$ cat config.mk
export PLATFORM = ihp-sg13g2
export DESIGN_NAME = instr_fetch
export DESIGN_NICKNAME = d
export VERILOG_FILES = /design/src/rtl/instr_fetch.sv
export SDC_FILE = /design/constraint.sdc
export NUM_CORES = 1
export LEC_CHECK = 0
export ABC_CLOCK_PERIOD_IN_PS = 2400
export BUFFER_PORTS_ARGS = -buffer_cell sg13g2_buf_4
export CAP_MARGIN = 20
export CORE_UTILIZATION = 59
export CTS_CLUSTER_DIAMETER = 50
export DETAILED_ROUTE_END_ITERATION = 10
export GPL_TIMING_DRIVEN = 0
export PLACE_DENSITY_LB_ADDON = 0.25
export SYNTH_ARGS = -nofsm -noshare
export SYNTH_HDL_FRONTEND = slang
export SYNTH_SLANG_ARGS = --single-unit
$ cat constraint.sdc
create_clock -name clk_i -period 2.4 [get_ports clk_i]
set_input_delay 0.48 -clock clk_i [delete_from_list [all_inputs] [get_ports clk_i]]
set_output_delay 0.48 -clock clk_i [all_outputs]
set_load 0.005 [all_outputs]
$ cat src/rtl/instr_fetch.sv
// rtl/instr_fetch.sv - instruction fetch initiator with PC, single-cycle SRAM requests and a small fetch buffer
module instr_fetch #(
    parameter logic [31:0] BOOT_PC = 32'h0000_0004,
    parameter int          DEPTH   = 2
) (
    input  logic        clk_i,
    input  logic        rst_i,
    input  logic        enable_i,
    output logic        mem_req_o,
    output logic        mem_we_o,
    output logic [31:0] mem_addr_o,
    output logic [31:0] mem_wdata_o,
    input  logic [31:0] mem_rdata_i,
    output logic        instr_valid_o,
    input  logic        instr_ready_i,
    output logic [31:0] instr_o,
    output logic [31:0] instr_pc_o,
    input  logic        redirect_i,
    input  logic [31:0] redirect_pc_i
);

    localparam int AW = (DEPTH > 1) ? $clog2(DEPTH) : 1;
    localparam int CW = AW + 1;
    localparam logic [CW-1:0] FULL_CNT = CW'(DEPTH);

    logic [31:0]   pc_q, pc_d;
    logic [CW-1:0] count_q, count_d;
    logic [AW-1:0] rd_ptr_q, rd_ptr_d;
    logic [AW-1:0] wr_ptr_q, wr_ptr_d;
    logic [31:0]   buf_pc_q   [DEPTH];
    logic [31:0]   buf_word_q [DEPTH];

    logic empty;
    logic pop;
    logic push;
    logic space;
    logic unused_target_bits;

    assign empty              = (count_q == '0);
    assign instr_valid_o      = ~empty & ~redirect_i;
    assign pop                = instr_valid_o & instr_ready_i;
    assign space              = (count_q < FULL_CNT) | pop;
    assign push               = enable_i & ~redirect_i & space & ~rst_i;
    assign unused_target_bits = ^redirect_pc_i[1:0];

    assign mem_req_o   = push;
    assign mem_we_o    = 1'b0;
    assign mem_wdata_o = 32'h0;
    assign mem_addr_o  = {2'b00, pc_q[31:2]};

    // Head is forced to zero when empty so reset and idle outputs are deterministic.
    assign instr_o    = empty ? 32'h0 : buf_word_q[rd_ptr_q];
    assign instr_pc_o = empty ? 32'h0 : buf_pc_q[rd_ptr_q];

    always_comb begin
        pc_d     = pc_q;
        count_d  = count_q;
        rd_ptr_d = rd_ptr_q;
        wr_ptr_d = wr_ptr_q;
        if (redirect_i) begin
            pc_d     = {redirect_pc_i[31:2], 2'b00};
            count_d  = '0;
            rd_ptr_d = '0;
            wr_ptr_d = '0;
        end else begin
            if (push) begin
                pc_d     = pc_q + 32'd4;
                wr_ptr_d = wr_ptr_q + AW'(1);
            end
            if (pop) begin
                rd_ptr_d = rd_ptr_q + AW'(1);
            end
            if (push && !pop) begin
                count_d = count_q + CW'(1);
            end else if (pop && !push) begin
                count_d = count_q - CW'(1);
            end
        end
    end

    always_ff @(posedge clk_i) begin
        if (rst_i) begin
            pc_q     <= BOOT_PC;
            count_q  <= '0;
            rd_ptr_q <= '0;
            wr_ptr_q <= '0;
        end else begin
            pc_q     <= pc_d;
            count_q  <= count_d;
            rd_ptr_q <= rd_ptr_d;
            wr_ptr_q <= wr_ptr_d;
        end
    end

    // Storage needs no reset: entries are only observed through a nonzero count.
    always_ff @(posedge clk_i) begin
        if (push) begin
            buf_pc_q[wr_ptr_q]   <= pc_q;
            buf_word_q[wr_ptr_q] <= mem_rdata_i;
        end
    end

    always_ff @(posedge clk_i) begin
        if (!rst_i) begin
            assert (count_q <= FULL_CNT);
        end
    end

endmodule

$ cat ihp-sg13g2_excerpts/config.mk
# Excerpt of ihp-sg13g2/config.mk
# The design's config.mk overrides what is set with ?=.
export DONT_USE_CELLS += \
sg13g2_lgcp_1 \
sg13g2_sighold \
sg13g2_slgcp_1 \
sg13g2_dfrbp_2
export IO_PLACER_V ?= Metal2
export IO_PLACER_H ?= Metal3
export CORE_MARGIN ?= 17.5
export PLACE_DENSITY ?= 0.65
export MIN_ROUTING_LAYER    ?= Metal2
export MAX_ROUTING_LAYER    ?= Metal5
$ cat ihp-sg13g2_excerpts/tech.lef
# Excerpt of ihp-sg13g2/lef/sg13g2_tech.lef
LAYER Metal1
  TYPE ROUTING ;
  DIRECTION HORIZONTAL ;
  PITCH 0.42 ;
  WIDTH 0.16 ;
END Metal1
LAYER Metal2
  TYPE ROUTING ;
  DIRECTION VERTICAL ;
  PITCH 0.48 ;
  WIDTH 0.20 ;
END Metal2
LAYER Metal3
  TYPE ROUTING ;
  DIRECTION HORIZONTAL ;
  PITCH 0.42 ;
  WIDTH 0.20 ;
END Metal3
LAYER Metal4
  TYPE ROUTING ;
  DIRECTION VERTICAL ;
  PITCH 0.48 ;
  WIDTH 0.20 ;
END Metal4
LAYER Metal5
  TYPE ROUTING ;
  DIRECTION HORIZONTAL ;
  PITCH 0.42 ;
  WIDTH 0.20 ;
END Metal5
# Excerpt of ihp-sg13g2/lef/sg13g2_stdcell.lef
SITE CoreSite
  CLASS CORE ;
  SIZE 0.48 BY 3.78 ;
END CoreSite
$ cat ihp-sg13g2_excerpts/setRC.tcl
# Excerpt of ihp-sg13g2/setRC.tcl
# kohm/um and pF/um, for estimates until the routed wires are extracted.
set_layer_rc -layer Metal2 -resistance 2.53519E-03 -capacitance 1.69121E-04
set_layer_rc -layer Metal3 -resistance 1.54329E-03 -capacitance 1.82832E-04
set_layer_rc -layer Metal4 -resistance 6.31424E-04 -capacitance 1.66454E-04
set_layer_rc -layer Metal5 -resistance 6.84051E-04 -capacitance 8.57431E-05
set_wire_rc -signal -resistance 2.07259E-03 -capacitance 1.73072E-04
set_wire_rc -clock -resistance 2.48603E-03 -capacitance 1.44812E-04
$ cat ihp-sg13g2_excerpts/cells.lib
/* Excerpt of the cell library that the flow read, with its values unchanged. Cells: for some kinds
   of gate, the type with the most instances after synthesis. Some cells of the worst setup path
   after layout are included. Some of that path's arcs have their delay table, with only the index
   points near the path's slews and loads. Other cells, attributes and tables are omitted. */
/* ihp-sg13g2/lib/sg13g2_stdcell_typ_1p20V_25C.lib */
library (sg13g2_stdcell_typ_1p20V_25C) {
  delay_model : table_lookup;
  capacitive_load_unit (1,pf);
  leakage_power_unit : "1pW";
  time_unit : "1ns";
  voltage_unit : "1V";
  nom_temperature : 25;
  nom_voltage : 1.2;
  operating_conditions (sg13g2_stdcell_typ_1p20V_25C) {
    process : 1;
    temperature : 25;
    voltage : 1.2;
  }
  lu_table_template (TIMING_DELAY_7x7ds1) {
    variable_1 : input_net_transition;
    variable_2 : total_output_net_capacitance;
  }
  cell (sg13g2_a21oi_1) {
    area : 9.072;
    pin (Y) {
      direction : "output";
      function : "!((A1*A2)+B1)";
      timing () {
        related_pin : "A1";
        timing_sense : negative_unate;
        timing_type : combinational;
        cell_rise (TIMING_DELAY_7x7ds1) {
          index_1 ("0.0186, 0.0966");
          index_2 ("0.001, 0.0234");
          values ( \
            "0.0469102, 0.178703", \
            "0.0726478, 0.211162" \
          );
        }
      }
    }
    pin (A1) {
      direction : "input";
      capacitance : 0.00301392;
    }
    pin (A2) {
      direction : "input";
      capacitance : 0.00304949;
    }
    pin (B1) {
      direction : "input";
      capacitance : 0.00287829;
    }
  }
  cell (sg13g2_buf_1) {
    area : 7.2576;
    pin (X) {
      direction : "output";
      function : "A";
      timing () {
        related_pin : "A";
        timing_sense : positive_unate;
        timing_type : combinational;
        cell_rise (TIMING_DELAY_7x7ds1) {
          index_1 ("0.0186, 0.0966, 0.174");
          index_2 ("0.001, 0.0234, 0.039, 0.0648, 0.108");
          values ( \
            "0.0497009, 0.115315, 0.158891, 0.230819, 0.350969", \
            "0.0829743, 0.149228, 0.192875, 0.26469, 0.385024", \
            "0.103788, 0.170779, 0.214343, 0.286279, 0.406452" \
          );
        }
      }
    }
    pin (A) {
      direction : "input";
      capacitance : 0.00226339;
    }
  }
  cell (sg13g2_buf_2) {
    area : 9.072;
    pin (X) {
      direction : "output";
      function : "A";
      timing () {
        related_pin : "A";
        timing_sense : positive_unate;
        timing_type : combinational;
        cell_rise (TIMING_DELAY_7x7ds1) {
          index_1 ("0.0186, 0.0966, 0.174");
          index_2 ("0.001, 0.0468, 0.078");
          values ( \
            "0.0560683, 0.126202, 0.169967", \
            "0.0935084, 0.164723, 0.20844", \
            "0.117733, 0.190429, 0.234213" \
          );
        }
      }
    }
    pin (A) {
      direction : "input";
      capacitance : 0.00261926;
    }
  }
  cell (sg13g2_dfrbpq_1) {
    area : 48.9888;
    cell_leakage_power : 510.516;
    pin (Q) {
      direction : "output";
      function : "IQ";
      timing () {
        related_pin : "CLK";
        timing_sense : non_unate;
        timing_type : rising_edge;
        cell_rise (TIMING_DELAY_7x7ds1) {
          index_1 ("0.0186, 0.0966");
          index_2 ("0.001, 0.0234");
          values ( \
            "0.156312, 0.221556", \
            "0.193883, 0.259702" \
          );
        }
      }
    }
    pin (CLK) {
      direction : "input";
      capacitance : 0.00276968;
    }
    pin (D) {
      direction : "input";
      capacitance : 0.00141962;
    }
    pin (RESET_B) {
      direction : "input";
      capacitance : 0.00508666;
    }
    ff (IQ,IQN) {
      clear : "RESET_B'";
      clocked_on : "CLK";
      next_state : "D";
    }
  }
  cell (sg13g2_mux2_1) {
    area : 18.144;
    cell_leakage_power : 246.339;
    pin (X) {
      direction : "output";
      function : "(!S*A0)+(S*A1)";
    }
    pin (A0) {
      direction : "input";
      capacitance : 0.00278055;
    }
    pin (A1) {
      direction : "input";
      capacitance : 0.00288461;
    }
    pin (S) {
      direction : "input";
      capacitance : 0.00505031;
    }
  }
  cell (sg13g2_nand2_1) {
    area : 7.2576;
    cell_leakage_power : 81.2456;
    pin (Y) {
      direction : "output";
      function : "!(A*B)";
      timing () {
        related_pin : "A";
        timing_sense : negative_unate;
        timing_type : combinational;
        cell_fall (TIMING_DELAY_7x7ds1) {
          index_1 ("0.174, 0.3294");
          index_2 ("0.001, 0.0234, 0.039");
          values ( \
            "0.0657727, 0.201198, 0.27019", \
            "0.083334, 0.257155, 0.338092" \
          );
        }
      }
    }
    pin (A) {
      direction : "input";
      capacitance : 0.00288593;
    }
    pin (B) {
      direction : "input";
      capacitance : 0.00297812;
    }
  }
}
Use of the excerpt's cells after synthesis --
Instances and area:
- dfrbpq_1 | count 159, total area 7789.2 µm²
- mux2_1 | count 117, total area 2122.8 µm²
- nand2_1 | count 84, total area 609.6 µm²
- a21oi_1 | count 79, total area 716.7 µm²
- buf_1 | count 65, total area 471.7 µm²
- buf_2 | count 5, total area 45.4 µm²
- other types (32) | count 266, total area 3104.4 µm²
- total | count 775, total area 14859.9 µm²

Cell delays on the worst setup path of the routed design --
Extracted parasitics: loads include the wires, and delays are computed at the effective capacitance, not at the whole load.
Start of the path: path kind reg-to-output, clock arrival at the launching flip-flop 0.3674 ns
Arc by arc:
- dfrbpq_1 | pins CLK -> Q, edge in and out rise -> rise, input wire delay 0.0000 ns, slew at the input 0.0260 ns, fanout 1, load capacitance 0.0045 pF, arc delay 0.1702 ns, output arrival 0.5375 ns
- buf_1 | pins A -> X, edge in and out rise -> rise, input wire delay 0.0000 ns, slew at the input 0.0298 ns, fanout 7, load capacitance 0.0397 pF, arc delay 0.1655 ns, output arrival 0.7030 ns
- buf_1 | pins A -> X, edge in and out rise -> rise, input wire delay 0.0004 ns, slew at the input 0.1667 ns, fanout 3, load capacitance 0.0302 pF, arc delay 0.1874 ns, output arrival 0.8908 ns
- buf_2 | pins A -> X, edge in and out rise -> rise, input wire delay 0.0002 ns, slew at the input 0.1296 ns, fanout 8, load capacitance 0.0596 pF, arc delay 0.1929 ns, output arrival 1.0840 ns
- buf_1 | pins A -> X, edge in and out rise -> rise, input wire delay 0.0016 ns, slew at the input 0.1283 ns, fanout 3, load capacitance 0.0266 pF, arc delay 0.1667 ns, output arrival 1.2523 ns
- buf_1 | pins A -> X, edge in and out rise -> rise, input wire delay 0.0006 ns, slew at the input 0.1149 ns, fanout 8, load capacitance 0.0418 pF, arc delay 0.2052 ns, output arrival 1.4581 ns
- nand2_1 | pins A -> Y, edge in and out rise -> fall, input wire delay 0.0009 ns, slew at the input 0.1754 ns, fanout 1, load capacitance 0.0036 pF, arc delay 0.0815 ns, output arrival 1.5405 ns
- a21oi_1 | pins A1 -> Y, edge in and out fall -> rise, input wire delay 0.0000 ns, slew at the input 0.0589 ns, fanout 1, load capacitance 0.0096 pF, arc delay 0.1119 ns, output arrival 1.6524 ns
- buf_4 | pins A -> X, edge in and out rise -> rise, input wire delay 0.0001 ns, slew at the input 0.1172 ns, fanout 1, load capacitance 0.0083 pF, arc delay 0.1265 ns, output arrival 1.7791 ns
End of the path: data arrival time 1.7792 ns, required time 1.9200 ns, slack 0.1408 ns

==> reports/metrics.json <==
{
  "clock_tree": {
    "postcts_setup_bufs": 0,
    "tritoncts.num_buffers": 49,
    "worst_skew_pair.late_latency_ns": 0.37,
    "h_tree_depth": 5,
    "cts.sinks": 159,
    "cts-root-to-sink-buffers": 3,
    "root_buffer": "sg13g2_buf_8",
    "tritoncts_clock_tree": "done",
    "clk_pin_slew_worst_paths_ns": 0.03
  },
  "placement": {
    "dpl_cell_area_sq_mm": 0.0189,
    "gp_congestion": 0.532,
    "post_dp_hpwl_um": 25800,
    "numPortBuffers": 158
  },
  "route": {
    "drcViolationCount": 0,
    "routed_wl_um": 33800,
    "first_iter_violations": 362,
    "routed_via_density": 5.53,
    "num_vias": 6782,
    "drt_pre_antenna_iters": 5,
    "final_antenna_net_count": 0,
    "post_drt_wl_per_cell_um": 27.5
  },
  "logic_synthesis": {
    "synth_top_cells_by_area": "sg13g2_dfrbpq_1, sg13g2_mux2_1, sg13g2_a21oi_1, sg13g2_nand2b_1, sg13g2_nand2_1",
    "synth_area_per_cell_sq_um": 19.2,
    "most_frequently_used_flop_master_after_synthesis": "sg13g2_dfrbpq_1",
    "fraction_of_the_yosys_area_taken_by_sequential_cells_pct": 52.4,
    "synth.top_cell.area_share_pct": 52.4,
    "synth_cell_types": 38,
    "yosysTopAreaCell": "sg13g2_dfrbpq_1",
    "ys_seq_elements": 159,
    "synthTopCellsByCount": "sg13g2_dfrbpq_1, sg13g2_mux2_1, sg13g2_nand2_1",
    "synth.most_common_cell": "sg13g2_dfrbpq_1",
    "yosys_warnings": 1,
    "postSynthCellCount": 775,
    "mappedNetlistArea_sq_mm": 0.0149
  },
  "floorplanning": {
    "tapCellCount": 0,
    "die_w_um": 194,
    "ioPinCount": 200,
    "initial_utilization_pct": 60.5,
    "die_height_um": 194,
    "floorplan.core_area_sq_mm": 0.0245,
    "rows": 41,
    "design.die.area_sq_mm": 0.0375
  },
  "run_status": {
    "outcome": "finished, violations left",
    "failed_checks": "fanout limit"
  },
  "global_routing": {
    "global_route_overflow": 0,
    "grt_max_degree": 17,
    "grt_first_pass_wirelength_um": 50200,
    "global_route.usage.total_pct": 12.0,
    "grt_antenna_before_repair": 0,
    "first_global_vias": 6964
  },
  "setup_path": {
    "worst_ep_required_time_ns": 1.92,
    "r2r_cells": 12,
    "critical_path.max_fanout": 8,
    "r2r_start": "count_q[1]",
    "worst_setup_path_start_kind": "register",
    "path_class": "reg2out",
    "critical_path_arrival_ns": 1.78,
    "worst_setup_path_end_kind": "output port"
  },
  "finish": {
    "final_design_area_no_fill_sq_mm": 0.0204,
    "flow.area_growth_from_synthesis_pct": 37.5,
    "fin_nets": 1297,
    "antenna_diode_instance_count": 0,
    "layout.filler_cells": 883,
    "fraction_of_final_layout_cells_with_drive_strength_greater_than_1_pct": 21.1
  },
  "worst_hold_path": {
    "worst_hold_path_type": "reg2reg",
    "hold_path_depth": 2,
    "start_point_of_the_worst_hold_path": "buf_pc_q[0][6]"
  },
  "timing": {
    "report.final.slew_viol_count": 0,
    "fin_worst_skew_ns": 0.00488,
    "tightest_slew_ns": 0.306,
    "finalSetupTns_ns": 0,
    "timing.final.crit_period_ns": 2.26,
    "rsz0062_at_grt": "no",
    "maxClockFrequency_mhz": 443,
    "hold_viol_final": 0,
    "finalSetupViolations": 0,
    "number_of_max_fanout_violations_in_the_final_report": 1,
    "max_slew_margin_pct": 87.8,
    "timing.final.crit_share_pct": 94.1
  },
  "pwr": {
    "p_sw_mw": 1.33,
    "power.switching_fraction_pct": 16.9,
    "intPower_mw": 6.51,
    "p_leak_nw": 437,
    "sequentialPowerShare_pct": 54.6,
    "power_density_mw_per_mm2": 383,
    "comb_power_share_pct": 9.0,
    "vdd_drop_max_uv": 5900,
    "clock_power_share_pct": 36.5
  },
  "flow_run": {
    "cap_viol_max_count": 0
  }
}
what timing repair did:
action | 4_1_cts | 5_1_grt
resized for setup | 0 | 1
setup endpoints to repair | 0 | 47
hold buffers | 0 | 0
worst paths after layout:
| check | endpoint | slack, ns |
|---|---|---|
| max | instr_pc_o[27] | 0.14 |
| min | buf_pc_q[0][6] | 0.29 |
| max reg2reg | buf_word_q[0][25] | 0.54 |
| min reg2reg | buf_pc_q[0][6] | 0.29 |
critical path, cell delays in order (launching register included):
cell and delay [ns]:
sg13g2_dfrbpq_1 0.17, sg13g2_buf_1 0.17, sg13g2_buf_1 0.19, sg13g2_buf_2 0.19, sg13g2_buf_1 0.17, sg13g2_buf_1 0.21
sg13g2_nand2_1 0.08, sg13g2_a21oi_1 0.11, sg13g2_buf_4 0.13
logic make-up after synthesis:
| group | count (synthesis) | share of synthesized area [%] |
|---|---|---|
| and+or+nand+nor | 248 | 15.7 |
| DFF | 159 | 52.4 |
| muxes | 119 | 14.6 |
| AOI/OAI and AO/OA | 113 | 7.02 |
| buffers and inverters | 113 | 8.17 |
| xor gates and xnor gates | 21 | 2.05 |
| other | 2 | 0.0977 |
cells in the final DEF, fill, tap and decap left out, types with 9 or more instances in the layout:
cell | Yosys | routed
sg13g2_nor4_1 | 10 | 10
sg13g2_tielo | 1 | 37
sg13g2_nor4_2 | 9 | 9
sg13g2_tiehi | 1 | 159
sg13g2_dfrbpq_1 | 159 | 159
sg13g2_mux2_1 | 117 | 117
sg13g2_inv_1 | 10 | 11
sg13g2_nand3_1 | 15 | 15
sg13g2_buf_1 | 65 | 114
sg13g2_buf_16 | 1 | 17
sg13g2_o21ai_1 | 30 | 30
sg13g2_nor2_1 | 9 | 9
sg13g2_a21oi_1 | 79 | 79
sg13g2_xnor2_1 | 16 | 16
sg13g2_buf_4 | 15 | 173
sg13g2_nand2b_1 | 72 | 72
sg13g2_buf_8 | 15 | 48
sg13g2_nand2_1 | 84 | 84
sg13g2_and4_1 | 9 | 9
per-stage QoR:
step / utilization (%) / instances / worst slack [ns] / total power [mW] / hold WS [ns]
2_1_floorplan: - / 969 / 0.969 / 4.68 / 0.263
3_3_place_gp: 75.6 / 1127 / 0.650 / 4.93 / 0.271
3_5_place_dp: 77.1 / 1177 / 0.259 / 4.98 / 0.278
4_1_cts: 83.2 / 1227 / 0.0299 / 7.84 / 0.279
5_1_grt: 83.2 / 1227 / 0.00241 / 8.07 / 0.271
6_report: 83.2 / 1227 / 0.141 / 7.84 / 0.287
metal layers:
layer   wire, um  global-route usage (%)  vias up
Metal5        33                       0        -
Metal3     14200                    17.6      209
Metal4      1320                   0.237        2
Metal1         -                       -     3469
Metal2     18200                    31.6     3102
sequential cells by signal (all words and copies together) (netlist names), named ones only:
signal and cells:
count_q 2, pc_q 30, wr_ptr_q 1, buf_pc_q 60
buf_word_q 64, rd_ptr_q 1
power by group through the flow:
stage	Sequential, mW	Combinational [mW]	Clock (mW)
4_1_cts	4.28	0.693	2.87
6_report	4.28	0.701	2.86
2_1_floorplan	4.25	0.431	0
3_3_place_gp	4.28	0.648	0
5_1_grt	4.31	0.767	2.99
3_5_place_dp	4.30	0.679	0
cell type report:
class | instances | area, sq um | share of cell area, %
clock buffer | 49 | 1500 | 7.36
clock inverter | 1 | 5.44 | 0.0266
inverter | 11 | 65.3 | 0.320
buffer | 102 | 1150 | 5.62
tie | 196 | 1420 | 6.96
multi-input combinational | 501 | 5840 | 28.6
sequential | 159 | 7790 | 38.1
timing repair buffer | 208 | 2660 | 13.0
No activity file was read; power rests on OpenSTA's default activity.
